This design was run with a modified .lib file in place of the original IHP SG13G2 PDK's. Gate delays, capacitances and power were changed (see the excerpt below), so these are not the results of the original IHP SG13G2. The PDK's .lef, .gds and wire RC files are unchanged.

[src/rtl/arb_pkg.sv]
// Shared definitions for the instruction/data memory port arbiter:
// grant FSM state encoding, access size codes, default tuning values
// and a helper for sizing small counters.
package arb_pkg;

   // Grant FSM states; the encoding is fixed so waveforms read the same
   // across builds.
   typedef enum logic [1:0] {
      IDLE     = 2'd0,
      WAIT_IF  = 2'd1,
      WAIT_MEM = 2'd2
   } arbState_t;

   // Access size codes as presented on mem_size / ram_size.
   localparam logic [1:0] SZ_BYTE = 2'd0;
   localparam logic [1:0] SZ_HALF = 2'd1;
   localparam logic [1:0] SZ_WORD = 2'd2;

   // Default tuning: fetch may lose this many arbitrations in a row,
   // and a memory access is abandoned after this many wait cycles.
   localparam int DEF_MAX_STARVE = 3;
   localparam int DEF_TIMEOUT    = 16;
   localparam int DEF_AW         = 32;

   // Bits needed to hold values 0..maxVal (at least one bit).
   function automatic int cntWidth(input int maxVal);
      return (maxVal < 2) ? 1 : $clog2(maxVal + 1);
   endfunction

endpackage

[src/rtl/arb_perf_counters.sv]
// Grant and conflict statistics for the memory port arbiter.
// Only instantiated when ARB_PERF_CNT_EN is defined. Counters are free
// running, wrap at 2^32 and advance on the same edge as the grant.
module arb_perf_counters (
   input  logic        clk,
   input  logic        reset_n,
   input  logic        i_grantIf,
   input  logic        i_grantMem,
   input  logic        i_conflict,
   output logic [31:0] o_ifGrants,
   output logic [31:0] o_memGrants,
   output logic [31:0] o_conflicts
);

   logic [31:0] r_ifGrants;
   logic [31:0] r_memGrants;
   logic [31:0] r_conflicts;

   // Count each grant and each contested arbitration cycle.
   always_ff @(posedge clk or negedge reset_n) begin
      if (!reset_n) begin
         r_ifGrants  <= '0;
         r_memGrants <= '0;
         r_conflicts <= '0;
      end else begin
         if (i_grantIf) begin
            r_ifGrants <= r_ifGrants + 32'd1;
         end
         if (i_grantMem) begin
            r_memGrants <= r_memGrants + 32'd1;
         end
         if (i_conflict) begin
            r_conflicts <= r_conflicts + 32'd1;
         end
      end
   end

   assign o_ifGrants  = r_ifGrants;
   assign o_memGrants = r_memGrants;
   assign o_conflicts = r_conflicts;

endmodule

[src/rtl/mem_port_arbiter.sv]
// Shares one single-port memory between the fetch (IF) port and the
// load/store (MEM) port of the pipeline. One access is outstanding at a
// time; the memory acks each access with ram_valid, and an access that is
// never acked is abandoned after TIMEOUT wait cycles, raising the sticky
// bus_err. MEM normally wins a collision, but after MAX_STARVE consecutive
// losses IF is forced through.
// Optional build macro: ARB_PERF_CNT_EN adds grant/conflict counters.
module mem_port_arbiter
   import arb_pkg::*;
#(
   parameter int MAX_STARVE = DEF_MAX_STARVE,
   parameter int TIMEOUT    = DEF_TIMEOUT,
   parameter int AW         = DEF_AW
) (
   input  logic          clk,
   input  logic          reset_n,
   // fetch port
   input  logic          if_req,
   input  logic [AW-1:0] if_addr,
   output logic [31:0]   if_rdata,
   output logic          if_ready,
   // load/store port
   input  logic          mem_req,
   input  logic          mem_we,
   input  logic [1:0]    mem_size,
   input  logic [AW-1:0] mem_addr,
   input  logic [31:0]   mem_wdata,
   output logic [31:0]   mem_rdata,
   output logic          mem_ready,
   // memory side
   output logic          ram_en,
   output logic          ram_we,
   output logic [1:0]    ram_size,
   output logic [AW-1:0] ram_addr,
   output logic [31:0]   ram_wdata,
   input  logic [31:0]   ram_rdata,
   input  logic          ram_valid,
   // pipeline hazard lines and status
   output logic          stall_if,
   output logic          stall_mem,
   output logic          bus_err
`ifdef ARB_PERF_CNT_EN
   ,
   output logic [31:0]   perf_if_grants,
   output logic [31:0]   perf_mem_grants,
   output logic [31:0]   perf_conflicts
`endif
);

   localparam int SW = cntWidth(MAX_STARVE);
   localparam int TW = cntWidth(TIMEOUT - 1);
   localparam logic [SW-1:0] STARVE_MAX = SW'(MAX_STARVE);
   localparam logic [TW-1:0] TIMER_LAST = TW'(TIMEOUT - 1);

   arbState_t      r_state;
   logic [SW-1:0]  r_starveCnt;
   logic [TW-1:0]  r_timer;
   logic           r_ramEn;
   logic           r_ramWe;
   logic [1:0]     r_ramSize;
   logic [AW-1:0]  r_ramAddr;
   logic [31:0]    r_ramWdata;
   logic [31:0]    r_ifRdata;
   logic           r_ifReady;
   logic [31:0]    r_memRdata;
   logic           r_memReady;
   logic           r_busErr;

   logic           w_ifElig;
   logic           w_memElig;
   logic           w_isIdle;
   logic           w_grantMem;
   logic           w_grantIf;
   logic           w_timeout;
   logic [31:0]    w_respData;

   // A port whose ready pulse is on this cycle is still dropping its
   // request, so it sits out arbitration to avoid a duplicate grant.
   // MEM wins a collision until IF has lost MAX_STARVE times in a row.
   always_comb begin
      w_ifElig   = if_req & ~r_ifReady;
      w_memElig  = mem_req & ~r_memReady;
      w_isIdle   = (r_state == IDLE);
      w_grantMem = w_isIdle & w_memElig & ((r_starveCnt < STARVE_MAX) | ~w_ifElig);
      w_grantIf  = w_isIdle & w_ifElig & ~w_grantMem;
      w_timeout  = (r_timer == TIMER_LAST);
      w_respData = r_ramWe ? 32'd0 : ram_rdata;
   end

   // Grant FSM: issue one access, wait for its ack or the timeout, then
   // return to arbitration. Every output it drives is registered here.
   always_ff @(posedge clk or negedge reset_n) begin
      if (!reset_n) begin
         r_state     <= IDLE;
         r_starveCnt <= '0;
         r_timer     <= '0;
         r_ramEn     <= 1'b0;
         r_ramWe     <= 1'b0;
         r_ramSize   <= 2'd0;
         r_ramAddr   <= '0;
         r_ramWdata  <= '0;
         r_ifRdata   <= '0;
         r_ifReady   <= 1'b0;
         r_memRdata  <= '0;
         r_memReady  <= 1'b0;
         r_busErr    <= 1'b0;
      end else begin
         r_ramEn    <= 1'b0;
         r_ifReady  <= 1'b0;
         r_memReady <= 1'b0;
         case (r_state)
            IDLE: begin
               r_timer <= '0;
               if (w_grantMem) begin
                  r_ramEn    <= 1'b1;
                  r_ramWe    <= mem_we;
                  r_ramSize  <= mem_size;
                  r_ramAddr  <= mem_addr;
                  r_ramWdata <= mem_wdata;
                  r_state    <= WAIT_MEM;
                  // The grant condition keeps the count below its cap
                  // whenever IF was also asking, so this never overflows.
                  if (w_ifElig) begin
                     r_starveCnt <= r_starveCnt + SW'(1);
                  end else begin
                     r_starveCnt <= '0;
                  end
               end else if (w_grantIf) begin
                  r_ramEn     <= 1'b1;
                  r_ramWe     <= 1'b0;
                  r_ramSize   <= SZ_WORD;
                  r_ramAddr   <= if_addr;
                  r_ramWdata  <= '0;
                  r_state     <= WAIT_IF;
                  r_starveCnt <= '0;
               end
            end
            WAIT_IF, WAIT_MEM: begin
               if (ram_valid || w_timeout) begin
                  if (r_state == WAIT_IF) begin
                     r_ifRdata <= ram_valid ? w_respData : 32'd0;
                     r_ifReady <= 1'b1;
                  end else begin
                     r_memRdata <= ram_valid ? w_respData : 32'd0;
                     r_memReady <= 1'b1;
                  end
                  if (!ram_valid) begin
                     r_busErr <= 1'b1;
                  end
                  r_timer <= '0;
                  r_state <= IDLE;
               end else begin
                  r_timer <= r_timer + TW'(1);
               end
            end
            default: begin
               r_state <= IDLE;
            end
         endcase
      end
   end

   assign ram_en    = r_ramEn;
   assign ram_we    = r_ramWe;
   assign ram_size  = r_ramSize;
   assign ram_addr  = r_ramAddr;
   assign ram_wdata = r_ramWdata;
   assign if_rdata  = r_ifRdata;
   assign if_ready  = r_ifReady;
   assign mem_rdata = r_memRdata;
   assign mem_ready = r_memReady;
   assign bus_err   = r_busErr;

   // Stalls are combinational so the hazard unit sees them the same cycle.
   assign stall_if  = if_req & ~r_ifReady;
   assign stall_mem = mem_req & ~r_memReady;

`ifdef ARB_PERF_CNT_EN
   logic w_conflict;

   assign w_conflict = w_isIdle & w_ifElig & w_memElig;

   arb_perf_counters u_perf (
      .clk         (clk),
      .reset_n     (reset_n),
      .i_grantIf   (w_grantIf),
      .i_grantMem  (w_grantMem),
      .i_conflict  (w_conflict),
      .o_ifGrants  (perf_if_grants),
      .o_memGrants (perf_mem_grants),
      .o_conflicts (perf_conflicts)
   );
`endif

endmodule

[config.mk]
export PLATFORM = ihp-sg13g2
export DESIGN_NAME = mem_port_arbiter
export DESIGN_NICKNAME = d
export VERILOG_FILES = /design/src/rtl/arb_pkg.sv /design/src/rtl/arb_perf_counters.sv /design/src/rtl/mem_port_arbiter.sv
export SDC_FILE = /design/constraint.sdc
export NUM_CORES = 1
export LEC_CHECK = 0
export BUFFER_PORTS_ARGS = -buffer_cell sg13g2_buf_4
export CAP_MARGIN = 15
export CORE_MARGIN = 25
export CORE_UTILIZATION = 54
export DETAILED_ROUTE_END_ITERATION = 6
export GPL_TIMING_DRIVEN = 0
export LIB_FILES = /design/modified/sg13g2_stdcell_typ_1p20V_25C.lib
export PLACE_DENSITY_LB_ADDON = 0.05
export REMOVE_ABC_BUFFERS = 1
export SLEW_MARGIN = 10
export SYNTH_ARGS = -nofsm -noshare
export SYNTH_HDL_FRONTEND = slang
export SYNTH_HIERARCHICAL = 1
export SYNTH_SLANG_ARGS = --single-unit
[constraint.sdc]
create_clock -name clk -period 1.76 [get_ports clk]
set_input_delay 0.352 -clock clk [delete_from_list [all_inputs] [get_ports clk]]
set_output_delay 0.352 -clock clk [all_outputs]
set_load 0.1 [all_outputs]
[ihp-sg13g2_excerpts/config.mk]
# Excerpt of ihp-sg13g2/config.mk
# The design's config.mk overrides what is set with ?=.
export DONT_USE_CELLS += \
sg13g2_lgcp_1 \
sg13g2_sighold \
sg13g2_slgcp_1 \
sg13g2_dfrbp_2
export IO_PLACER_V ?= Metal2
export IO_PLACER_H ?= Metal3
export MIN_ROUTING_LAYER    ?= Metal2
export MAX_ROUTING_LAYER    ?= Metal5
[ihp-sg13g2_excerpts/tech.lef]
# Excerpt of ihp-sg13g2/lef/sg13g2_tech.lef
LAYER Metal2
  TYPE ROUTING ;
  DIRECTION VERTICAL ;
  PITCH 0.48 ;
  WIDTH 0.20 ;
END Metal2
LAYER Metal3
  TYPE ROUTING ;
  DIRECTION HORIZONTAL ;
  PITCH 0.42 ;
  WIDTH 0.20 ;
END Metal3
LAYER Metal4
  TYPE ROUTING ;
  DIRECTION VERTICAL ;
  PITCH 0.48 ;
  WIDTH 0.20 ;
END Metal4
LAYER Metal5
  TYPE ROUTING ;
  DIRECTION HORIZONTAL ;
  PITCH 0.42 ;
  WIDTH 0.20 ;
END Metal5
# Excerpt of ihp-sg13g2/lef/sg13g2_stdcell.lef
SITE CoreSite
  CLASS CORE ;
  SIZE 0.48 BY 3.78 ;
END CoreSite
[ihp-sg13g2_excerpts/setRC.tcl]
# Excerpt of ihp-sg13g2/setRC.tcl
# kohm/um and pF/um, for estimates until the routed wires are extracted.
set_layer_rc -layer Metal2 -resistance 2.53519E-03 -capacitance 1.69121E-04
set_layer_rc -layer Metal3 -resistance 1.54329E-03 -capacitance 1.82832E-04
set_layer_rc -layer Metal4 -resistance 6.31424E-04 -capacitance 1.66454E-04
set_layer_rc -layer Metal5 -resistance 6.84051E-04 -capacitance 8.57431E-05
set_wire_rc -signal -resistance 2.07259E-03 -capacitance 1.73072E-04
set_wire_rc -clock -resistance 2.48603E-03 -capacitance 1.44812E-04
[ihp-sg13g2_excerpts/modified/cells.lib]
/* modified .lib (not the original values) */
/* An excerpt, not the whole library; the values are the modified ones that the flow read. Cells:
   for some kinds of gate, the type with the most instances after synthesis of the first run. Some
   cells of the worst setup path after synthesis of the first run are included. Delay tables are
   given for some arcs of that path, cut to the rows and columns near its slews and loads. The other
   tables are samples, cut to their first index points. Other cells, attributes and tables are
   omitted. */
/* /design/modified/sg13g2_stdcell_typ_1p20V_25C.lib (modified) */
library (sg13g2_stdcell_typ_1p20V_25C) {
  delay_model : table_lookup;
  capacitive_load_unit (1,pf);
  leakage_power_unit : "1pW";
  time_unit : "1ns";
  voltage_unit : "1V";
  nom_voltage : 1.2;
  power_lut_template (POWER_7x7ds1) {
    variable_1 : input_transition_time;
    variable_2 : total_output_net_capacitance;
  }
  lu_table_template (TIMING_DELAY_7x7ds1) {
    variable_1 : input_net_transition;
    variable_2 : total_output_net_capacitance;
  }
  power_lut_template (passive_POWER_7x1ds1) {
    variable_1 : input_transition_time;
  }
  cell (sg13g2_a21o_1) {
    area : 12.7008;
    cell_leakage_power : 224.78;
    pin (X) {
      direction : "output";
      function : "((A1*A2)+B1)";
      timing () {
        related_pin : "A1";
        timing_sense : positive_unate;
        timing_type : combinational;
        cell_rise (TIMING_DELAY_7x7ds1) {
          index_1 ("0.0186, 0.0966, 0.174");
          index_2 ("0.001, 0.0234");
          values ( \
            "0.0734995, 0.137829", \
            "0.106145, 0.170588", \
            "0.129281, 0.194745" \
          );
        }
      }
    }
    pin (A1) {
      direction : "input";
      capacitance : 0.00244582;
    }
    pin (A2) {
      direction : "input";
      capacitance : 0.00252661;
    }
    pin (B1) {
      direction : "input";
      capacitance : 0.00236847;
    }
  }
  cell (sg13g2_and2_1) {
    area : 9.072;
    cell_leakage_power : 381.18;
    pin (X) {
      direction : "output";
      function : "(A*B)";
      timing () {
        related_pin : "A";
        timing_sense : positive_unate;
        timing_type : combinational;
        cell_rise (TIMING_DELAY_7x7ds1) {
          index_1 ("0.0186, 0.0966, 0.174");
          index_2 ("0.001, 0.0234, 0.039");
          values ( \
            "0.0550269, 0.112118, 0.148392", \
            "0.0817444, 0.139643, 0.175854", \
            "0.0992771, 0.157862, 0.19426" \
          );
        }
      }
    }
    pin (A) {
      direction : "input";
      capacitance : 0.00195777;
    }
    pin (B) {
      direction : "input";
      capacitance : 0.00195281;
    }
  }
  cell (sg13g2_buf_2) {
    area : 9.072;
    cell_leakage_power : 495.618;
    pin (X) {
      direction : "output";
      function : "A";
      timing () {
        related_pin : "A";
        timing_sense : positive_unate;
        timing_type : combinational;
        cell_rise (TIMING_DELAY_7x7ds1) {
          index_1 ("0.0186, 0.0966");
          index_2 ("0.001, 0.0468");
          values ( \
            "0.0605538, 0.136298", \
            "0.100989, 0.177901" \
          );
        }
      }
    }
    pin (A) {
      direction : "input";
      capacitance : 0.00230495;
    }
  }
  cell (sg13g2_dfrbpq_1) {
    area : 48.9888;
    cell_leakage_power : 1327.34;
    pin (Q) {
      direction : "output";
      function : "IQ";
      timing () {
        related_pin : "CLK";
        timing_sense : non_unate;
        timing_type : rising_edge;
        cell_rise (TIMING_DELAY_7x7ds1) {
          index_1 ("0.0186, 0.0966, 0.174");
          index_2 ("0.0648, 0.108");
          values ( \
            "0.309803, 0.419781", \
            "0.344674, 0.454726", \
            "0.368158, 0.478176" \
          );
        }
      }
    }
    pin (CLK) {
      direction : "input";
      capacitance : 0.00193878;
      internal_power () {
        rise_power (passive_POWER_7x1ds1) {
          index_1 ("0.0186, 0.0966");
          values ( \
            "0.00751182, 0.00724914" \
          );
        }
      }
    }
    pin (D) {
      direction : "input";
      capacitance : 0.000993734;
    }
    pin (RESET_B) {
      direction : "input";
      capacitance : 0.00356066;
    }
    ff (IQ,IQN) {
      clear : "RESET_B'";
      clocked_on : "CLK";
      next_state : "D";
    }
  }
  cell (sg13g2_inv_1) {
    area : 5.4432;
    cell_leakage_power : 86.3144;
    pin (Y) {
      direction : "output";
      function : "!(A)";
      timing () {
        related_pin : "A";
        timing_sense : negative_unate;
        timing_type : combinational;
        cell_fall (TIMING_DELAY_7x7ds1) {
          index_1 ("0.0186, 0.0966");
          index_2 ("0.039, 0.0648, 0.108");
          values ( \
            "0.122599, 0.188055, 0.297664", \
            "0.178804, 0.245709, 0.355357" \
          );
        }
      }
    }
    pin (A) {
      direction : "input";
      capacitance : 0.0029248;
    }
  }
  cell (sg13g2_mux2_1) {
    area : 18.144;
    cell_leakage_power : 504.995;
    pin (X) {
      direction : "output";
      function : "(!S*A0)+(S*A1)";
      timing () {
        related_pin : "A0";
        timing_sense : positive_unate;
        timing_type : combinational;
        cell_rise (TIMING_DELAY_7x7ds1) {
          index_1 ("0.0186, 0.0966");
          index_2 ("0.001, 0.0234, 0.039");
          values ( \
            "0.0863164, 0.163473, 0.211971", \
            "0.125117, 0.202637, 0.251241" \
          );
        }
      }
    }
    pin (A0) {
      direction : "input";
      capacitance : 0.00244688;
    }
    pin (A1) {
      direction : "input";
      capacitance : 0.00253846;
    }
    pin (S) {
      direction : "input";
      capacitance : 0.00444427;
    }
  }
  cell (sg13g2_nand2b_2) {
    area : 14.5152;
    pin (Y) {
      direction : "output";
      function : "!(!A_N*B)";
      timing () {
        related_pin : "A_N";
        timing_sense : positive_unate;
        timing_type : combinational;
        cell_rise (TIMING_DELAY_7x7ds1) {
          index_1 ("0.3294, 0.6408, 1.263");
          index_2 ("0.001, 0.0468");
          values ( \
            "0.217462, 0.309191", \
            "0.286922, 0.386431", \
            "0.378374, 0.496262" \
          );
        }
      }
    }
    pin (A_N) {
      direction : "input";
      capacitance : 0.00156177;
    }
    pin (B) {
      direction : "input";
      capacitance : 0.00398712;
    }
  }
  cell (sg13g2_nand3_1) {
    area : 9.072;
    cell_leakage_power : 125.546;
    pin (Y) {
      direction : "output";
      function : "!(A*B*C)";
      internal_power () {
        related_pin : "C";
        rise_power (POWER_7x7ds1) {
          index_1 ("0.0186, 0.0966, 0.174");
          index_2 ("0.001, 0.0234, 0.039");
          values ( \
            "0.00237494, 0.00238697, 0.00234697", \
            "0.00216054, 0.00227923, 0.00227338", \
            "0.00222102, 0.00222227, 0.00225437" \
          );
        }
      }
    }
    pin (A) {
      direction : "input";
      capacitance : 0.00204464;
    }
    pin (B) {
      direction : "input";
      capacitance : 0.00213674;
    }
    pin (C) {
      direction : "input";
      capacitance : 0.00211521;
    }
  }
  cell (sg13g2_nor2_1) {
    area : 7.2576;
    cell_leakage_power : 107.801;
    pin (Y) {
      direction : "output";
      function : "!(A+B)";
      timing () {
        related_pin : "A";
        timing_sense : negative_unate;
        timing_type : combinational;
        cell_rise (TIMING_DELAY_7x7ds1) {
          index_1 ("0.0186, 0.0966, 0.174");
          index_2 ("0.001, 0.0234, 0.039");
          values ( \
            "0.0322999, 0.133146, 0.202276", \
            "0.0505202, 0.157111, 0.226473", \
            "0.0604204, 0.178021, 0.248268" \
          );
        }
      }
    }
    pin (A) {
      direction : "input";
      capacitance : 0.00209807;
    }
    pin (B) {
      direction : "input";
      capacitance : 0.00201415;
    }
  }
  cell (sg13g2_o21ai_1) {
    area : 9.072;
    cell_leakage_power : 287.473;
    pin (Y) {
      direction : "output";
      function : "!((A1+A2)*B1)";
      timing () {
        related_pin : "A2";
        timing_sense : negative_unate;
        timing_type : combinational;
        cell_rise (TIMING_DELAY_7x7ds1) {
          index_1 ("0.174, 0.3294, 0.6408, 1.263");
          index_2 ("0.001, 0.0234");
          values ( \
            "0.0900899, 0.23804", \
            "0.114811, 0.291738", \
            "0.151296, 0.377473", \
            "0.204204, 0.500343" \
          );
        }
      }
      internal_power () {
        related_pin : "B1";
        rise_power (POWER_7x7ds1) {
          index_1 ("0.0186, 0.0966, 0.174");
          index_2 ("0.001, 0.0234, 0.039");
          values ( \
            "0.00148448, 0.00193465, 0.00192797", \
            "0.00135005, 0.00172776, 0.00176192", \
            "0.00148002, 0.00160096, 0.00172048" \
          );
        }
      }
    }
    pin (A1) {
      direction : "input";
      capacitance : 0.00300068;
    }
    pin (A2) {
      direction : "input";
      capacitance : 0.00297313;
    }
    pin (B1) {
      direction : "input";
      capacitance : 0.00285657;
    }
  }
  cell (sg13g2_or2_1) {
    area : 9.072;
    cell_leakage_power : 207.96;
    pin (X) {
      direction : "output";
      function : "(A+B)";
      timing () {
        related_pin : "A";
        timing_sense : positive_unate;
        timing_type : combinational;
        cell_rise (TIMING_DELAY_7x7ds1) {
          index_1 ("0.0186, 0.0966, 0.174");
          index_2 ("0.001, 0.0234");
          values ( \
            "0.0496027, 0.10766", \
            "0.0823068, 0.140825", \
            "0.103397, 0.16268" \
          );
        }
      }
    }
    pin (A) {
      direction : "input";
      capacitance : 0.00224656;
    }
    pin (B) {
      direction : "input";
      capacitance : 0.00209038;
    }
  }
  cell (sg13g2_xor2_1) {
    area : 14.5152;
    cell_leakage_power : 280.922;
    pin (X) {
      direction : "output";
      function : "(A^B)";
      timing () {
        related_pin : "A";
        timing_sense : non_unate;
        timing_type : combinational;
        cell_rise (TIMING_DELAY_7x7ds1) {
          index_1 ("0.0186, 0.0966");
          index_2 ("0.001, 0.0234");
          values ( \
            "0.0704714, 0.2288", \
            "0.104808, 0.26852" \
          );
        }
      }
    }
    pin (A) {
      direction : "input";
      capacitance : 0.00430895;
    }
    pin (B) {
      direction : "input";
      capacitance : 0.00385171;
    }
  }
}
(results with the modified .lib)
## Cells and area after synthesis of the first run, for the excerpt's cell types

Instances and area:

| cell | count | area of all instances (µm²) |
|---|---|---|
| nand3_1 | 163 | 1478.7 |
| dfrbpq_1 | 143 | 7005.4 |
| inv_1 | 106 | 577.0 |
| o21ai_1 | 104 | 943.5 |
| buf_2 | 26 | 235.9 |
| a21o_1 | 6 | 76.2 |
| and2_1 | 6 | 54.4 |
| nor2_1 | 6 | 43.5 |
| nand2b_2 | 2 | 29.0 |
| mux2_1 | 1 | 18.1 |
| xor2_1 | 1 | 14.5 |
| or2_1 | 1 | 9.1 |
| other types (13) | 116 | 1270.0 |
| all cells | 681 | 11755.4 |

## Cell delays on the worst setup path before layout of the first run

No wires, ideal clock.

- Path kind: reg-to-reg
- Clock arrival at the launching flip-flop: 0.0000 ns

Arc by arc:

| cell | pins | edge in and out | slew at the input (ns) | output load (pF) | arc delay (ns) | output arrival (ns) |
|---|---|---|---|---|---|---|
| dfrbpq_1 | CLK->Q | rise->rise | 0.0000 | 0.1016 | 0.3951 | 0.3951 |
| nand2b_2 | A_N->Y | rise->rise | 0.3832 | 0.0116 | 0.2510 | 0.6462 |
| inv_1 | A->Y | rise->fall | 0.0679 | 0.1028 | 0.3210 | 0.9671 |
| o21ai_1 | A2->Y | fall->rise | 0.3605 | 0.0034 | 0.1379 | 1.1050 |
| buf_4 | A->X | rise->rise | 0.1015 | 0.0175 | 0.1384 | 1.2434 |
| buf_2 | A->X | rise->rise | 0.0410 | 0.0220 | 0.1070 | 1.3504 |
| nand2_1 | B->Y | rise->fall | 0.0609 | 0.0021 | 0.0670 | 1.4174 |
| nand3_1 | B->Y | fall->rise | 0.0985 | 0.0010 | 0.0723 | 1.4897 |

- Data arrival time: 1.4897 ns
- Required time: 1.6452 ns
- Slack: 0.1556 ns

(results with the modified .lib)
==> results of run 1 <==
[kinds of logic (layout without fill, tap and decap cells)]
family          after synthesis  after routing
compound gates              116            116
xor+xnor                      1              1
buf+inv                     162            538
flops                       143            143
mux                           1              1
simple gates                258            258
[worst paths after layout]
path	cells past startpoint	to	from	slack (ns)
min reg2reg	2	ram_wdata[29]	ram_wdata[29]	0.26
max in group asynchronous	4	mem_rdata[6]	reset_n	0.86
max reg2reg	9	mem_rdata[21]	r_state[1]	0.13
min	3	ram_wdata[24]	mem_wdata[24]	0.13
max	9	mem_rdata[21]	r_state[1]	0.13
min in group asynchronous	2	mem_rdata[16]	reset_n	0.36
[state kept, by name, summed over array words and instances, names as in the netlist, 2 cells and up]
name / count
r_timer: 4
ram_size: 2
if_rdata: 32
ram_addr: 32
mem_rdata: 32
r_starveCnt: 2
ram_wdata: 32
r_state: 2
[final cells by class]
| type | count | area (µm²) |
|---|---|---|
| clock buffers | 64 | 1610 |
| fillers | 799 | 3890 |
| inverters | 107 | 588 |
| multi-input cells | 376 | 3340 |
| flip-flops and latches | 143 | 7010 |
| repair buffers | 367 | 4670 |
[critical path, cell delays in order, from the launching register on]
cell      delay, ns
dfrbpq_1       0.16
buf_1          0.14
nor2b_1        0.10
buf_2          0.15
buf_2          0.18
buf_2          0.16
and2_1         0.19
buf_4          0.19
buf_2          0.17
o21ai_1        0.08
[layer usage]
layer   routed length, µm  GRT usage, %
Metal5                 19             0
Metal2              16900          27.7
Metal4                992         0.215
Metal3              16500          19.4
[power breakdown]
| group | switching [mW] | internal, mW |
|---|---|---|
| clock | 1.00 | 2.48 |
| sequential | 0.463 | 4.32 |
| combinational | 6.24 | 1.96 |
[timing repair]
item	CTS	global route
setup buffers	0	0
setup endpoints to repair	61	24
gates cloned	0	0
hold buffers	0	0
resized for setup	11	2
[through the flow]
step	setup TNS (ns)	setup slack, ns	util, %	total power, mW	hold WS [ns]
finish	0	0.134	81.6	16.5	0.133
detailed placement	-8.92	-0.351	73.9	13.0	0.258
global placement	-92.93	-1.19	70.5	12.6	0.252
global route	0	0.00760	81.6	17.1	0.0969
floorplan	-47.94	-0.698	-	10.3	0.259
CTS	0	0.0152	81.6	16.5	0.120
[cell usage after synthesis (all sizes together)]
library cell	instances
xor2	1
nor3	3
buf	55
or2	1
a22oi	3
nand4	1
nand3	163
and2	6
a21oi	3
nor4	3
o21ai	104
nor2	6
dfrbpq	143
nand2b	2
nand2	70
inv	107
mux2	1
nor2b	3
a21o	6
==> metrics.txt, run 1 <==
status finished with violations; failing checks max-fanout violations; Clock transition at path regs 0.03 ns; leakage 964 nW; Seq cells post-synth 143; max-slew violations 0; H-tree depth 5; Clock Sinks 143; final hold vios 0; Total Die Area 39000 µm²; Iter 0 DRT Violations 396; CTS max path bufs 3; Distinct cells, synth 25; largest net degree at the start of global routing 17; Final Skew 0.0141 ns; Initial Utilization 55.7%; crit path kind flop to flop; fraction of synthesized cell area in xor and xnor cells 0.123%; RSZ-0062 raised after global routing false; HP Class input pin to flop; Vias/cell 5.85; Yosys warnings 3; n_taps 0; Yosys top cell area share 59.6%; area post-placement 15600 µm²; crit end category flop; post-synthesis compound-gate area fraction 9.18%; wirelength, routed 34400 µm; number of global-route vias before repair 6484; Max Cap Viol 0; antenna fix cells 0; Slew @ Worst Pin 0.233 ns; simple-gate share of the synthesized area 18.9%; Tmin final 1.63 ns; share of cells above drive strength 1 31.8%; synth top area cells dfrbpq_1 (60%), nand3_1 (13%), o21ai_1 (8.0%); Post-Layout Cell Count 1057; gr ovfl total 0; syn_area_per_cell 17.3 µm²; post-route ant nets 0; Area Overhead vs Synth 46.4%; clock latency on the worst-skew pair 0.38 ns; Synth Instances 681; per-cell routed wire length 32.6 µm; Die Y-Extent 198 µm; f_max 615 MHz; max-fanout violation count 1; Die X 198 µm; CP Launch Type flop; largest family of logic cells by synthesized area simple AND/OR/NAND/NOR gates; Final setup viols 0; cell area power density 956 nW/µm²; clk root buf buf_8; Final Cycle Share 92.4%; IO Pins 273; CTS buffer count 49; top fanout value on the critical path 8; share of synthesized area spent on multiplexers 0.154%; biggest area consumer among synthesized cells dfrbpq_1; Peak VDD IR 10.1 mV; critical path data arrival time 1.89 ns; final instance area 17200 µm²; post-DP HPWL 27300 µm; PortBufs 272; via count 6179; most frequent cells in the layout buf_4 (274), nand3_1 (163), dfrbpq_1 (143); Std-Cell Rows 38; fin nets 1180; CTS tree built; initial antenna violation count 0; RePlAce Congestion 0.601; total track usage 11.6%; drt first pass iters 4; wire length of the first global-routing pass 50500 µm; Post-Syn Area 11800 µm²; Core Region 21100 µm²; most common cell after layout, fill and taps aside buf_4; Rel. slew slack 90.7%; detailed-route DRC error count 0; Critical Path RT 2.02 ns; DP Cell Count 995; register area share after synthesis 59.6%
Note: power is estimated with default switching activity, not from simulation.
==> run 2, diff against run 1 <==
--- a/config.mk
+++ b/config.mk
@@ -5,10 +5,11 @@
 export SDC_FILE = /design/constraint.sdc
 export NUM_CORES = 1
 export LEC_CHECK = 0
-export BUFFER_PORTS_ARGS = -buffer_cell sg13g2_buf_4
+export ABC_AREA = 1
+export BUFFER_PORTS_ARGS = -buffer_cell sg13g2_buf_2
 export CAP_MARGIN = 15
 export CORE_MARGIN = 25
-export CORE_UTILIZATION = 54
+export CORE_UTILIZATION = 55
 export DETAILED_ROUTE_END_ITERATION = 6
 export GPL_TIMING_DRIVEN = 0
 export LIB_FILES = /design/modified/sg13g2_stdcell_typ_1p20V_25C.lib
(results with the modified .lib)
==> metrics.txt, run 2 <==
status finished with violations (unchanged); failing checks max-fanout violations (unchanged); Clock transition at path regs 0.03 ns (about the same); Synth Instances 775 (was 681); wire length of the first global-routing pass 46800 µm (was 50500 µm); Max Cap Viol 0 (unchanged); reg2reg path depth 11 (was 9); syn_area_per_cell 15.9 µm² (was 17.3 µm²); leakage 1020 nW (was 964 nW); Final Skew 0.00406 ns (was 0.0141 ns); hold_buf cts 0 (unchanged); flop2flop setup slack 0.15 ns (was 0.13 ns); Worst Setup SP r_state[0] (was r_state[1]); post-route ant nets 0 (unchanged); Post CTS Setup Buffer Count 0 (unchanged); Iter 0 DRT Violations 384 (was 396); top fanout value on the critical path 8 (unchanged); max-fanout violation count 1 (unchanged); Power, Total 16.8 mW (was 16.5 mW); share of synthesized area spent on multiplexers 0% (was 0.154%); post-synthesis compound-gate area fraction 5.36% (was 9.18%); Initial Utilization 56.2% (was 55.7%); via count 6159 (was 6179); Commonest cells post-synth nor2_1 (177), dfrbpq_1 (143), inv_1 (113) (was nand3_1 (163), dfrbpq_1 (143), inv_1 (106)); worst r2r src r_state[0] (was r_state[1]); f_max 621 MHz (was 615 MHz); Clock Sinks 143 (unchanged); worst r2r dst mem_rdata[3] (was mem_rdata[21]); Vias/cell 5.34 (was 5.85); synth top area cells dfrbpq_1 (57%), nor2_1 (10%), nor3_1 (7.3%) (was dfrbpq_1 (60%), nand3_1 (13%), o21ai_1 (8.0%)); register area share after synthesis 56.7% (was 59.6%); combinational power share 50.5% (was 49.8%); Final Cycle Share 91.5% (was 92.4%); crit path kind flop to flop (unchanged); total track usage 10.6% (was 11.6%); H-tree depth 5 (unchanged); Rel. slew slack 89.8% (was 90.7%); Total Die Area 40000 µm² (was 39000 µm²); crit end category flop (unchanged); CTS tree built (unchanged); largest net degree at the start of global routing 17 (unchanged); most common cell after layout, fill and taps aside buf_2 (was buf_4); wirelength, routed 32900 µm (was 34400 µm); fraction of synthesized cell area in xor and xnor cells 0% (was 0.123%); Yosys warnings 3 (unchanged); most frequent cells in the layout buf_2 (276), nor2_1 (177), dfrbpq_1 (143) (was buf_4 (274), nand3_1 (163), dfrbpq_1 (143)); clk root buf buf_8 (unchanged); final hold vios 0 (unchanged); CTS buffer count 49 (unchanged); Core Region 22000 µm² (was 21100 µm²); Fillers 1032 (was 799); drt first pass iters 4 (unchanged); prevailing post-synth register cell dfrbpq_1 (unchanged); count leader, synth nor2_1 (was nand3_1); post-DP HPWL 26100 µm (was 27300 µm); grt Metal4 use 0.157% (was 0.215%); Int Pwr 8.62 mW (was 8.75 mW); Switch Pwr 8.16 mW (was 7.71 mW); Metal3 GRT Util 17.5% (was 19.4%); antenna fix cells 0 (unchanged); biggest area consumer among synthesized cells dfrbpq_1 (unchanged); initial antenna violation count 0 (unchanged); Peak VDD IR 19.9 mV (was 10.1 mV); setup tns final 0 ns (unchanged); Critical Path RT 2.02 ns (about the same); CP Capture Point mem_rdata[3] (was mem_rdata[21]); Tmin final 1.61 ns (was 1.63 ns); Post-Syn Area 12400 µm² (was 11800 µm²); PortBufs 272 (unchanged); clock latency on the worst-skew pair 0.37 ns (was 0.38 ns); Yosys top cell area share 56.7% (was 59.6%); Clock Power Share 20.8% (was 21.1%); Std-Cell Rows 39 (was 38); detailed-route DRC error count 0 (unchanged); Metal2 GRT Util 25.7% (was 27.7%); CP Launch Type flop (unchanged); share of cells above drive strength 1 29.2% (was 31.8%); simple-gate share of the synthesized area 26.5% (was 18.9%); busiest grt layer Metal2 (unchanged); gr ovfl total 0 (unchanged); Switching Share 48.6% (was 46.8%); CTS max path bufs 3 (unchanged); fin nets 1277 (was 1180); largest family of logic cells by synthesized area simple AND/OR/NAND/NOR gates (unchanged); number of global-route vias before repair 6334 (was 6484); per-cell routed wire length 28.5 µm (was 32.6 µm); sequential power share 28.7% (was 29.0%); Die Y-Extent 200 µm (was 198 µm); Distinct cells, synth 19 (was 25); max-slew violations 0 (unchanged); RSZ-0062 raised after global routing false (unchanged); Die X 200 µm (was 198 µm); IO Pins 273 (unchanged); Final setup viols 0 (unchanged); HP Class input pin to flop (unchanged); Seq cells post-synth 143 (unchanged); critical path data arrival time 1.87 ns (was 1.89 ns); cell area power density 1030 nW/µm² (was 956 nW/µm²); Area Overhead vs Synth 32.1% (was 46.4%); RePlAce Congestion 0.605 (was 0.601); Slew @ Worst Pin 0.255 ns (was 0.233 ns); n_taps 0 (unchanged)
## run 2: cell count changes in the layout (fill, tap and decap cells not counted), moves of 96 or more
cell / previous run / this run
buf_2: 9 / 276
buf_4: 274 / 0
nand3_1: 163 / 1
nor2_1: 6 / 177
nor2b_1: 3 / 99
nor3_1: 3 / 100
## run 2: cell type report
cell class | count | area, µm² | share of cell area [%]
inverter | 114 | 622 | 3.81
clock buffer | 64 | 1610 | 9.88
timing repair buffer | 366 | 3160 | 19.3
sequential | 143 | 7010 | 42.9
multi-input combinational | 467 | 3930 | 24.1
## run 2: how the worst min path moves through the flow
stage / start / to / slack (ns) / cells after the start
after floorplan: r_starveCnt[1] / r_starveCnt[1] / 0.23 / 2
after global placement: if_rdata[30] / if_rdata[30] / 0.24 / 2
after detailed placement: mem_rdata[18] / mem_rdata[18] / 0.24 / 2
after CTS: if_addr[15] / ram_addr[15] / 0.13 / 3
after global routing: if_addr[0] / ram_addr[0] / 0.13 / 3
final: if_addr[21] / ram_addr[21] / 0.15 / 3
## run 2: what timing repair did
action / 4_1_cts / 5_1_grt
endpoints found under the hold margin: 0 / 0
gates resized for setup: 0 / 4
setup endpoints to repair: 0 / 16
## run 2: stage by stage
step | instances | cell area (µm²) | worst slack, ns | hold WS, ns | utilization (%)
after global routing | 1154 | 16300 | 0.0209 | 0.126 | 74.2
after detailed placement | 1090 | 14700 | 0.0874 | 0.240 | 66.8
after CTS | 1154 | 16300 | 0.0607 | 0.126 | 74.2
after global placement | 996 | 14000 | -0.913 | 0.239 | 63.7
final | 1154 | 16300 | 0.149 | 0.145 | 74.2
after floorplan | 724 | 11600 | -0.436 | 0.231 | -
## run 2: critical path, cell delays in order (launching register included)
cell and delay [ns]:
dfrbpq_1 0.18, inv_1 0.04, nand2_1 0.06, buf_1 0.15
buf_1 0.19, buf_2 0.17, nor2_2 0.05, buf_1 0.18
buf_2 0.19, buf_1 0.20, nor2_1 0.05, nor2_1 0.04
## run 2: cells by family after synthesis
group | Yosys count
AO/OA/AOI/OAI | 73
buffers and inverters | 165
flip-flops | 143
AND/OR/NAND/NOR | 394
## run 2: per-layer routing
metal	share of wire, %	wire length [µm]
Metal4	2.1	704
Metal5	0.17	57
Metal2	51	16800
Metal3	47	15300
## run 2: power by group through the flow
stage	sequential [mW]	combinational [mW]	clock, mW
2_1_floorplan	9.68	1.52	0
3_3_place_gp	4.80	8.27	0
3_5_place_dp	4.82	8.52	0
4_1_cts	4.82	8.53	3.50
5_1_grt	4.93	8.93	3.67
6_report	4.82	8.48	3.48
